[config.mk]
export PLATFORM = ihp-sg13g2
export DESIGN_NAME = sw_key_input_pio_flat
export DESIGN_NICKNAME = d
export VERILOG_FILES = /design/src/rtl/sw_key_input_pio_pkg.sv /design/src/rtl/sw_key_input_pio_if.sv /design/src/rtl/sw_key_input_pio_debounce_bit.sv /design/src/rtl/sw_key_input_pio.sv /design/src/flat_wrapper.sv
export SDC_FILE = /design/constraint.sdc
export NUM_CORES = 1
export LEC_CHECK = 0
export BUFFER_PORTS_ARGS = -buffer_cell sg13g2_buf_2
export CORE_ASPECT_RATIO = 0.6
export CORE_UTILIZATION = 45
export DETAILED_ROUTE_END_ITERATION = 10
export HOLD_SLACK_MARGIN = 0.03
export PLACE_DENSITY = 0.67
export SLEW_MARGIN = 10
export SYNTH_ARGS = -nofsm -noshare
export SYNTH_HDL_FRONTEND = slang
export SYNTH_SLANG_ARGS = --single-unit
[constraint.sdc]
create_clock -name clk -period 1.1 [get_ports clk]
set_clock_uncertainty 0.15 [all_clocks]
set_input_delay 0.055 -clock clk [delete_from_list [all_inputs] [get_ports clk]]
set_output_delay 0.055 -clock clk [all_outputs]
set_load 0.01 [all_outputs]
[src/rtl/sw_key_input_pio_pkg.sv]
// rtl/sw_key_input_pio_pkg.sv - register map and edge-mode types for the switch/key input PIO
package sw_key_pio_pkg;

    localparam logic [1:0] ADDR_DATA     = 2'd0;
    localparam logic [1:0] ADDR_IRQ_MASK = 2'd1;
    localparam logic [1:0] ADDR_EDGE     = 2'd2;
    localparam logic [1:0] ADDR_RAW      = 2'd3;

    typedef enum logic [1:0] {
        EDGE_RISE = 2'd0,
        EDGE_FALL = 2'd1,
        EDGE_ANY  = 2'd2
    } edge_mode_e;

endpackage

[src/rtl/sw_key_input_pio_if.sv]
// rtl/sw_key_input_pio_if.sv - Avalon-MM slave bus bundle for the switch/key input PIO
interface sw_key_input_pio_if;

    logic [1:0]  avs_address;
    logic        avs_read;
    logic        avs_write;
    logic [31:0] avs_writedata;
    logic [31:0] avs_readdata;

    modport master (
        output avs_address, avs_read, avs_write, avs_writedata,
        input  avs_readdata
    );

    modport slave (
        input  avs_address, avs_read, avs_write, avs_writedata,
        output avs_readdata
    );

endinterface

[src/rtl/sw_key_input_pio_debounce_bit.sv]
// rtl/sw_key_input_pio_debounce_bit.sv - one input bit: synchroniser, debounce counter, data flop
module sw_debounce_bit #(
    parameter int   SYNC_STAGES     = 2,
    parameter int   DEBOUNCE_CYCLES = 50000,
    parameter logic RESET_BIT       = 1'b0
) (
    input  logic clk,
    input  logic reset_n,
    input  logic pin,
    output logic sync,
    output logic data,
    output logic rise,
    output logic fall
);

    localparam int CNT_W = $clog2(DEBOUNCE_CYCLES + 1);
    localparam logic [CNT_W-1:0] CNT_LAST = CNT_W'(DEBOUNCE_CYCLES - 1);

    logic [SYNC_STAGES-1:0] sync_q;
    logic [CNT_W-1:0]       cnt_q, cnt_d;
    logic                   data_q, data_d;

    always_ff @(posedge clk or negedge reset_n) begin
        if (!reset_n) begin
            sync_q <= {SYNC_STAGES{RESET_BIT}};
            cnt_q  <= '0;
            data_q <= RESET_BIT;
        end else begin
            sync_q <= {sync_q[SYNC_STAGES-2:0], pin};
            cnt_q  <= cnt_d;
            data_q <= data_d;
        end
    end

    assign sync = sync_q[SYNC_STAGES-1];

    // Any sample agreeing with the accepted level restarts the stability count.
    always_comb begin
        data_d = data_q;
        cnt_d  = cnt_q;
        if (sync == data_q) begin
            cnt_d = '0;
        end else if (cnt_q == CNT_LAST) begin
            data_d = sync;
            cnt_d  = '0;
        end else begin
            cnt_d = cnt_q + 1'b1;
        end
    end

    assign data = data_q;
    assign rise = data_d & ~data_q;
    assign fall = ~data_d & data_q;

endmodule

[src/rtl/sw_key_input_pio.sv]
// rtl/sw_key_input_pio.sv - debounced switch/key input peripheral with edge capture and irq
module sw_key_input_pio
    import sw_key_pio_pkg::*;
#(
    parameter int               WIDTH           = 10,
    parameter int               SYNC_STAGES     = 2,
    parameter int               DEBOUNCE_CYCLES = 50000,
    parameter int               EDGE_MODE       = 2,
    parameter logic [WIDTH-1:0] RESET_VALUE     = '0
) (
    input  logic                 clk,
    input  logic                 reset_n,
    input  logic [WIDTH-1:0]     pins_in,
    sw_key_input_pio_if.slave    avs,
    output logic                 irq
);

    localparam edge_mode_e MODE = edge_mode_e'(EDGE_MODE);

    logic [WIDTH-1:0] sync_bits, data_bits, rise_bits, fall_bits;
    logic [WIDTH-1:0] edge_set, edge_clr;
    logic [WIDTH-1:0] edge_q, edge_d;
    logic [WIDTH-1:0] irq_mask_q;
    logic [31:0]      readdata_q, readdata_d;
    logic             irq_q;
    logic             wr_mask, wr_edge;

    for (genvar i = 0; i < WIDTH; i++) begin : g_bit
        sw_debounce_bit #(
            .SYNC_STAGES     (SYNC_STAGES),
            .DEBOUNCE_CYCLES (DEBOUNCE_CYCLES),
            .RESET_BIT       (RESET_VALUE[i])
        ) u_bit (
            .clk     (clk),
            .reset_n (reset_n),
            .pin     (pins_in[i]),
            .sync    (sync_bits[i]),
            .data    (data_bits[i]),
            .rise    (rise_bits[i]),
            .fall    (fall_bits[i])
        );
    end

    if (WIDTH < 32) begin : g_unused
        logic unused_wdata;
        assign unused_wdata = ^avs.avs_writedata[31:WIDTH];
    end

    always_comb begin
        edge_set = '0;
        case (MODE)
            EDGE_RISE: edge_set = rise_bits;
            EDGE_FALL: edge_set = fall_bits;
            default:   edge_set = rise_bits | fall_bits;
        endcase
    end

    assign wr_mask  = avs.avs_write && (avs.avs_address == ADDR_IRQ_MASK);
    assign wr_edge  = avs.avs_write && (avs.avs_address == ADDR_EDGE);
    assign edge_clr = wr_edge ? avs.avs_writedata[WIDTH-1:0] : '0;
    // Set is applied after the clear so a fresh edge survives a same-cycle W1C.
    assign edge_d   = (edge_q & ~edge_clr) | edge_set;

    always_comb begin
        readdata_d = '0;
        case (avs.avs_address)
            ADDR_DATA:     readdata_d[WIDTH-1:0] = data_bits;
            ADDR_IRQ_MASK: readdata_d[WIDTH-1:0] = irq_mask_q;
            ADDR_EDGE:     readdata_d[WIDTH-1:0] = edge_q;
            default:       readdata_d[WIDTH-1:0] = sync_bits;
        endcase
    end

    always_ff @(posedge clk or negedge reset_n) begin
        if (!reset_n) begin
            edge_q     <= '0;
            irq_mask_q <= '0;
            readdata_q <= '0;
            irq_q      <= 1'b0;
        end else begin
            edge_q <= edge_d;
            if (wr_mask) begin
                irq_mask_q <= avs.avs_writedata[WIDTH-1:0];
            end
            if (avs.avs_read) begin
                readdata_q <= readdata_d;
            end
            irq_q <= |(edge_q & irq_mask_q);
        end
    end

    assign avs.avs_readdata = readdata_q;
    assign irq              = irq_q;

endmodule

[src/flat_wrapper.sv]
// flat-port wrapper written by rule: the top's interface ports become plain ports
module sw_key_input_pio_flat import sw_key_pio_pkg::*;
#(
    parameter int               WIDTH           = 10,
    parameter int               SYNC_STAGES     = 2,
    parameter int               DEBOUNCE_CYCLES = 50000,
    parameter int               EDGE_MODE       = 2,
    parameter logic [WIDTH-1:0] RESET_VALUE     = '0
)
  (clk, reset_n, pins_in, irq, avs_avs_address, avs_avs_read, avs_avs_write, avs_avs_writedata, avs_avs_readdata);
  sw_key_input_pio_if avs_i ();
  input  logic clk;
  input  logic reset_n;
  input  logic [WIDTH-1:0] pins_in;
  output logic irq;
  input wire logic [$bits(avs_i.avs_address)-1:0] avs_avs_address;
  input wire logic [$bits(avs_i.avs_read)-1:0] avs_avs_read;
  input wire logic [$bits(avs_i.avs_write)-1:0] avs_avs_write;
  input wire logic [$bits(avs_i.avs_writedata)-1:0] avs_avs_writedata;
  output wire logic [$bits(avs_i.avs_readdata)-1:0] avs_avs_readdata;
  assign avs_i.avs_address = avs_avs_address;
  assign avs_i.avs_read = avs_avs_read;
  assign avs_i.avs_write = avs_avs_write;
  assign avs_i.avs_writedata = avs_avs_writedata;
  assign avs_avs_readdata = avs_i.avs_readdata;
  sw_key_input_pio #(.WIDTH(WIDTH), .SYNC_STAGES(SYNC_STAGES), .DEBOUNCE_CYCLES(DEBOUNCE_CYCLES), .EDGE_MODE(EDGE_MODE), .RESET_VALUE(RESET_VALUE)) u_core (.clk(clk), .reset_n(reset_n), .pins_in(pins_in), .avs(avs_i), .irq(irq));
endmodule
==> results.tsv, run 1 <==
metric	value	unit
outcome	finished, violations left	
failing checks	negative setup slack	
wire per inst	24.0	um
RD Place Congestion	0.449	
Total GRT Usage	6.93	%
dpl hpwl	23700	um
R2R Path End	u_core.g_bit[5].u_bit.cnt_q[9]$_DFF_PN0_	
CP endpoint	u_core.g_bit[5].u_bit.cnt_q[9]$_DFF_PN0_	
Initial Util	46.0	%
Critical Path Start	u_core.g_bit[5].u_bit.cnt_q[3]$_DFF_PN0_	
Final period util	111	%
Final WS setup	-0.122	ns
sequential area share after synthesis	55.0	%
P_int	15.7	mW
Hold Vio Cnt, Final	0	
syn avg cell area	18.4	sq um
VDD IR max	0.00894	V
Crit Path Category	reg -> reg	
clk slew on worst S/H paths	0.03	ns
PwrDens	751	nW/um^2
Final nets	1421	
Max Fclk	818	MHz
# diodes	0	
antenna violations before repair	0	
Pre-antenna DRT Iters	6	
Final Util	57.4	%
depth of the CTS H-tree	2	
via count	7968	
synth top area cells	dfrbpq_1, xnor2_1, nor2_1	
Synth Register Bits	221	
first-pass GRT wire length	51900	um
Core Region	42800	sq um
Switching Share	15.0	%
sequential share of power	61.3	%
number of placement rows	42	
pins over their fanout limit	0	
Clock Latency Late Sink	0.30	ns
Die H	197	um
min cycle time layout	1.22	ns
Clk pwr share	34.1	%
Worst slew margin	89.6	%
Bufs on Longest Clock Path	3	
1st-iter DRT viols	303	
commonest non-fill, non-tap cell in the layout	dfrbpq_1	
Post-route DRC	0	
CTS tree	done	
CP max FO	6	
Final Max Slew Viols	0	
post-route cell area	24600	sq um
startpoint types	flop	
Placement Cell Area	21200	sq um
CP arrival	1.25	ns
final wirelength	32900	um
num tapcells	0	
post-synth top area share	55.0	%
DR vias/cell	5.81	
Comb pwr share	4.6	%
port buffer count	36	
P_sw	2.76	mW
total CTS buffers	33	
hold wc startpoint	u_core.g_bit[6].u_bit.sync_q[0]$_DFF_PN0_	
synth-to-layout area growth	24.9	%
root buf cell	buf_8	
layout cell share with drive strength beyond 1	24.4	%
leak pwr	1300	nW
RSZ-0062 raised after global routing	true	
DIE AREA	60100	sq um
Setup crit end kind	flop	
Yosys Warn Count	1	
CP max-delay cell	or4_1	
FF-to-FF setup slack	-0.12	ns
CP required	1.13	ns
worst min path class	reg -> reg	
CTS sink count	221	
CP max stage delay	0.19	ns
Crit Reg-Reg Startpoint	u_core.g_bit[5].u_bit.cnt_q[3]$_DFF_PN0_	
Max Cap Viol	0	
ANT nets after route	0	
Yosys cell types	34	
largest net degree at the start of global routing	9	
vias in the first global route	8546	
synthesized area	19700	sq um
Die X	305	um
R2R depth	6	
worst slew pin tran	0.260	ns
grt total ovfl	0	
Ports	81	
Synth area leader	dfrbpq_1	
final setup violation count	43	
Post-Syn Instances	1068	
commonest cells after routing, fill and taps aside	dfrbpq_1, buf_1, nor2_1, xnor2_1, buf_2	
CP cell instances	nand4_1, buf_2, or4_1, o21ai_1, buf_4, nor2_1	
## sequential cells by signal, summed over array words and instances, names as in the netlist
register                   flops
u_core.edge_q                 10
u_core.g_bit.u_bit.cnt_q     160
u_core.g_bit.u_bit.data       10
u_core.irq_mask_q             10
u_core.irq                     1
u_core.avs.avs_readdata       10
u_core.g_bit.u_bit.sync_q     20
## cells in the mapped netlist
cell / number
buf_4: 9
or4_1: 10
and2_1: 6
nor3_2: 1
xor2_1: 43
a22oi_1: 5
buf_1: 54
nand2_1: 61
or2_1: 28
o21ai_1: 46
nor4_1: 43
nand4_1: 45
tielo: 1
nor4_2: 1
nand3b_1: 2
inv_1: 42
a21o_1: 3
nand3_1: 35
and4_1: 12
or4_2: 1
nor2b_1: 7
or2_2: 1
xnor2_1: 107
mux4_1: 10
dfrbpq_1: 221
nand2b_1: 10
nor2_1: 162
nor3_1: 21
buf_2: 32
and3_1: 2
buf_8: 8
mux2_1: 21
a21oi_1: 9
or3_1: 9
## power groups by stage
| stage | sequential [mW] | combinational, mW | clock [mW] |
|---|---|---|---|
| global route | 11.3 | 0.934 | 6.67 |
| floorplan | 11.4 | 0.363 | 0 |
| finish | 11.3 | 0.849 | 6.30 |
| CTS | 11.3 | 0.822 | 6.38 |
| global placement | 11.4 | 0.720 | 0 |
| detailed placement | 11.4 | 0.731 | 0 |
## layout make-up
cell class / count / area [sq um]
Inverter: 42 / 229
Clock buffer: 34 / 1410
Tie cell: 22 / 160
Fill cell: 2182 / 18200
Timing Repair Buffer: 352 / 3520
Multi-Input combinational cell: 701 / 8380
Sequential cell: 221 / 10900
## through the flow
step	hold slack, ns	setup WS (ns)	instances	TNS (ns)	power (mW)
final	0.0378	-0.122	1372	-1.38	18.5
after global routing	0.0491	-0.215	1372	-7.23	18.9
after CTS	0.0337	-0.0513	1342	-0.793	18.5
after detailed placement	-0.00251	-0.0842	1260	-1.90	12.1
after global placement	-0.00310	-0.0917	1260	-1.16	12.1
after floorplan	-0.0628	-0.0512	1089	-0.324	11.7
## how the worst min path moves through the flow
stage | end | slack [ns] | cells past startpoint
final | u_core.g_bit[6].u_bit.sync_q[1]$_DFF_PN0_ | 0.04 | 0
after global routing | u_core.g_bit[0].u_bit.sync_q[1]$_DFF_PN0_ | 0.05 | 0
after CTS | u_core.irq_mask_q[2]$_DFFE_PN0P_ | 0.03 | 4
after detailed placement | u_core.g_bit[4].u_bit.sync_q[0]$_DFF_PN0_ | -0.003 | 1
after global placement | u_core.g_bit[4].u_bit.sync_q[0]$_DFF_PN0_ | -0.003 | 1
after floorplan | u_core.g_bit[0].u_bit.sync_q[0]$_DFF_PN0_ | -0.06 | 0
## kinds of logic (layout without fill, tap and decap cells)
kind of cell | count (synthesis) | in the layout | synth area share [%]
multiplexers | 31 | 31 | 3.87
buffers and inverters | 145 | 428 | 6.25
flip-flops | 221 | 221 | 55.0
other | 1 | 22 | 0.0369
AND/OR/NAND/NOR | 457 | 457 | 20.8
XOR/XNOR | 150 | 150 | 11.1
AO/OA/AOI/OAI | 63 | 63 | 3.00
## metal layers
metal | vias up | track usage (%) | wire, um | share of wire [%]
Metal5 | - | 0 | 0 | 0
Metal1 | 4325 | - | - | -
Metal2 | 3565 | 15.4 | 17100 | 52
Metal4 | 0 | 0 | 291 | 0.88
Metal3 | 78 | 12.6 | 15500 | 47
## critical path, delay by kind of cell (launching register included)
family	cells	cell delay [ns]
and+or+nand+nor	3	0.38
buffers and inverters	2	0.28
DFF	1	0.18
AOI/OAI and AO/OA	1	0.12
## what timing repair did
action                                  in CTS  in global routing
pin swaps                                   46                 98
setup buffers                               16                 30
gates resized for setup                     55                140
hold buffers                                32                  0
endpoints found under the setup margin      80                125
hold endpoints to repair                    49                  0
No activity file was read; power rests on OpenSTA's default activity.
==> run 2, diff against run 1 <==
--- a/config.mk
+++ b/config.mk
@@ -6,11 +6,13 @@
 export NUM_CORES = 1
 export LEC_CHECK = 0
 export BUFFER_PORTS_ARGS = -buffer_cell sg13g2_buf_2
+export CELL_PAD_IN_SITES_DETAIL_PLACEMENT = 1
+export CELL_PAD_IN_SITES_GLOBAL_PLACEMENT = 2
 export CORE_ASPECT_RATIO = 0.6
-export CORE_UTILIZATION = 45
+export CORE_UTILIZATION = 35
 export DETAILED_ROUTE_END_ITERATION = 10
 export HOLD_SLACK_MARGIN = 0.03
-export PLACE_DENSITY = 0.67
+export PLACE_DENSITY_LB_ADDON = 0.1
 export SLEW_MARGIN = 10
 export SYNTH_ARGS = -nofsm -noshare
 export SYNTH_HDL_FRONTEND = slang
==> results.tsv, run 2 (synthesis results as in run 1) <==
metric	value	unit	change
outcome	finished, violations left		
failing checks	negative setup slack		
CTS tree	done		
R2R depth	6		unchanged
layer carrying the most global-route usage	Metal2		
antenna violations before repair	0		unchanged
max reg flops	160		unchanged
Post-Place Worst Slack	-0.116	ns	-0.0314 ns
first-pass GRT wire length	59300	um	+14%
Final Max Slew Viols	0		unchanged
Final period util	107	%	-4.1 points
leak pwr	1930	nW	+48%
total CTS buffers	33		unchanged
pins over their fanout limit	0		unchanged
layout cell share with drive strength beyond 1	25.4	%	+0.99 points
vias in the first global route	9187		+7.5%
startpoint types	flop		
depth of the CTS H-tree	2		unchanged
DR vias/cell	5.78		-0.54%
port buffer count	36		unchanged
Die X	341	um	+12%
Final nets	1470		+3.4%
ANT nets after route	0		unchanged
Initial Util	35.5	%	-10 points
RSZ-0062 raised after global routing	true		
GRT Metal3 Usage	12.4	%	-0.13 points
CP max FO	3		-3
CP arrival	1.16	ns	-0.09 ns
synth-to-layout area growth	28.1	%	
Total GRT Usage	6.53	%	-0.40 points
post-route cell area	25200	sq um	+2.6%
CTS sink count	221		unchanged
Final Util	45.5	%	-12 points
final setup TNS	-1.68	ns	-0.301 ns
Clock Latency Late Sink	0.25	ns	-0.05 ns
Max Fclk	850	MHz	+3.9%
commonest cells after routing, fill and taps aside	buf_1, dfrbpq_1, nor2_1, buf_2, xnor2_1		
Final WS setup	-0.0770	ns	+0.0453 ns
final setup violation count	53		+23%
overall power	19.0	mW	+3.0%
Multi-input gate area	8380	sq um	about the same
root buf cell	buf_16		
# diodes	0		unchanged
Hold Vio Cnt, Final	0		unchanged
DIE AREA	74600	sq um	+24%
WHS	0.0413	ns	+0.00352 ns
Bufs on Longest Clock Path	3		unchanged
clk slew on worst S/H paths	0.02	ns	about the same
worst min path class	reg -> reg		
cell count of the worst hold path	0		unchanged
number of placement rows	48		+14%
Reg with most FFs	u_core.g_bit.u_bit.cnt_q		
commonest non-fill, non-tap cell in the layout	buf_1		
CP max-delay cell	dfrbpq_1		
grt total ovfl	0		unchanged
Metal4 usage	0	%	unchanged
via count	8208		+3.0%
CP max stage delay	0.18	ns	about the same
Sequential Area	10900	sq um	about the same
FILL cells	3614		+66%
Crit Path Category	reg -> reg		
final std cells w/o fill	1421		+3.6%
Die H	219	um	+11%
VDD IR max	0.0112	V	+26%
largest net degree at the start of global routing	9		unchanged
worst slew pin tran	0.229	ns	-0.0312 ns
Ports	81		unchanged
RD Place Congestion	0.457		+1.8%
Post-route DRC	0		unchanged
final wirelength	37800	um	+15%
Pre-antenna DRT Iters	4		-2
dpl hpwl	27700	um	+17%
biggest regs	u_core.g_bit.u_bit.cnt_q x160, u_core.g_bit.u_bit.sync_q x20		
Core Region	55500	sq um	+30%
PwrDens	753	nW/um^2	+0.38%
Placement Cell Area	21700	sq um	+2.3%
wire per inst	26.6	um	+11%
CP required	1.08	ns	-0.05 ns
Setup crit end kind	flop		
CP cell instances	nand4_1, buf_2, or4_1, buf_1, or2_1, mux2_1		
1st-iter DRT viols	218		-28%
min cycle time layout	1.18	ns	-0.0453 ns
Worst slew margin	90.9	%	+1.2 points
placed insts	1309		+3.9%
Metal2 Use GR	13.7	%	-1.7 points
Max Cap Viol	0		unchanged
num tapcells	0		unchanged
-- run 2: cell types whose count changed in the layout (fill, tap and decap cells not counted), sizes merged --
| cell | before | now |
|---|---|---|
| buf | 354 | 412 |
| dlygate4sd3 | 32 | 23 |
-- run 2: layer usage --
layer / up-vias / wire length [um]
Metal1: 4429 / -
Metal2: 3761 / 18600
Metal3: 18 / 19200
Metal4: 0 / 53
Metal5: - / 0
-- run 2: final timing paths --
check | from | to | slack [ns]
hold / removal | u_core.g_bit[2].u_bit.sync_q[0]$_DFF_PN0_ | u_core.g_bit[2].u_bit.sync_q[1]$_DFF_PN0_ | 0.04
setup / recovery | u_core.g_bit[4].u_bit.cnt_q[2]$_DFF_PN0_ | u_core.g_bit[4].u_bit.data$_DFF_PN0_ | -0.08
min in group asynchronous | reset_n | u_core.g_bit[6].u_bit.cnt_q[10]$_DFF_PN0_ | 0.08
setup reg to reg | u_core.g_bit[4].u_bit.cnt_q[2]$_DFF_PN0_ | u_core.g_bit[4].u_bit.data$_DFF_PN0_ | -0.08
max in group asynchronous | reset_n | u_core.irq_mask_q[6]$_DFFE_PN0P_ | 0.43
hold reg to reg | u_core.g_bit[2].u_bit.sync_q[0]$_DFF_PN0_ | u_core.g_bit[2].u_bit.sync_q[1]$_DFF_PN0_ | 0.04
-- run 2: layout make-up --
class / count / share of cell area (%)
sequential: 221 / 43.2
multi-input combinational: 701 / 33.2
timing repair buffer: 401 / 16.0
clock buffer: 34 / 6.03
inverter: 42 / 0.906
tie: 22 / 0.633
-- run 2: where the power goes --
part	internal [mW]	switching (mW)	total (mW)
registers	11.2	0.130	11.3
clock network	4.43	2.37	6.80
logic	0.435	0.446	0.880
-- run 2: what timing repair did --
action / 4_1_cts / 5_1_grt
pin swaps: 50 / 89
resized for setup: 82 / 138
hold buffers: 23 / 0
setup endpoints to repair: 96 / 125
setup buffers: 12 / 46
hold endpoints to repair: 37 / 0
-- run 2: critical path, delay by kind of cell, from the launching register on --
family                 cells  cell delay [ns]
AND/OR/NAND/NOR            3             0.40
buffers and inverters      2             0.19
multiplexers               1             0.13
flip-flops                 1             0.18
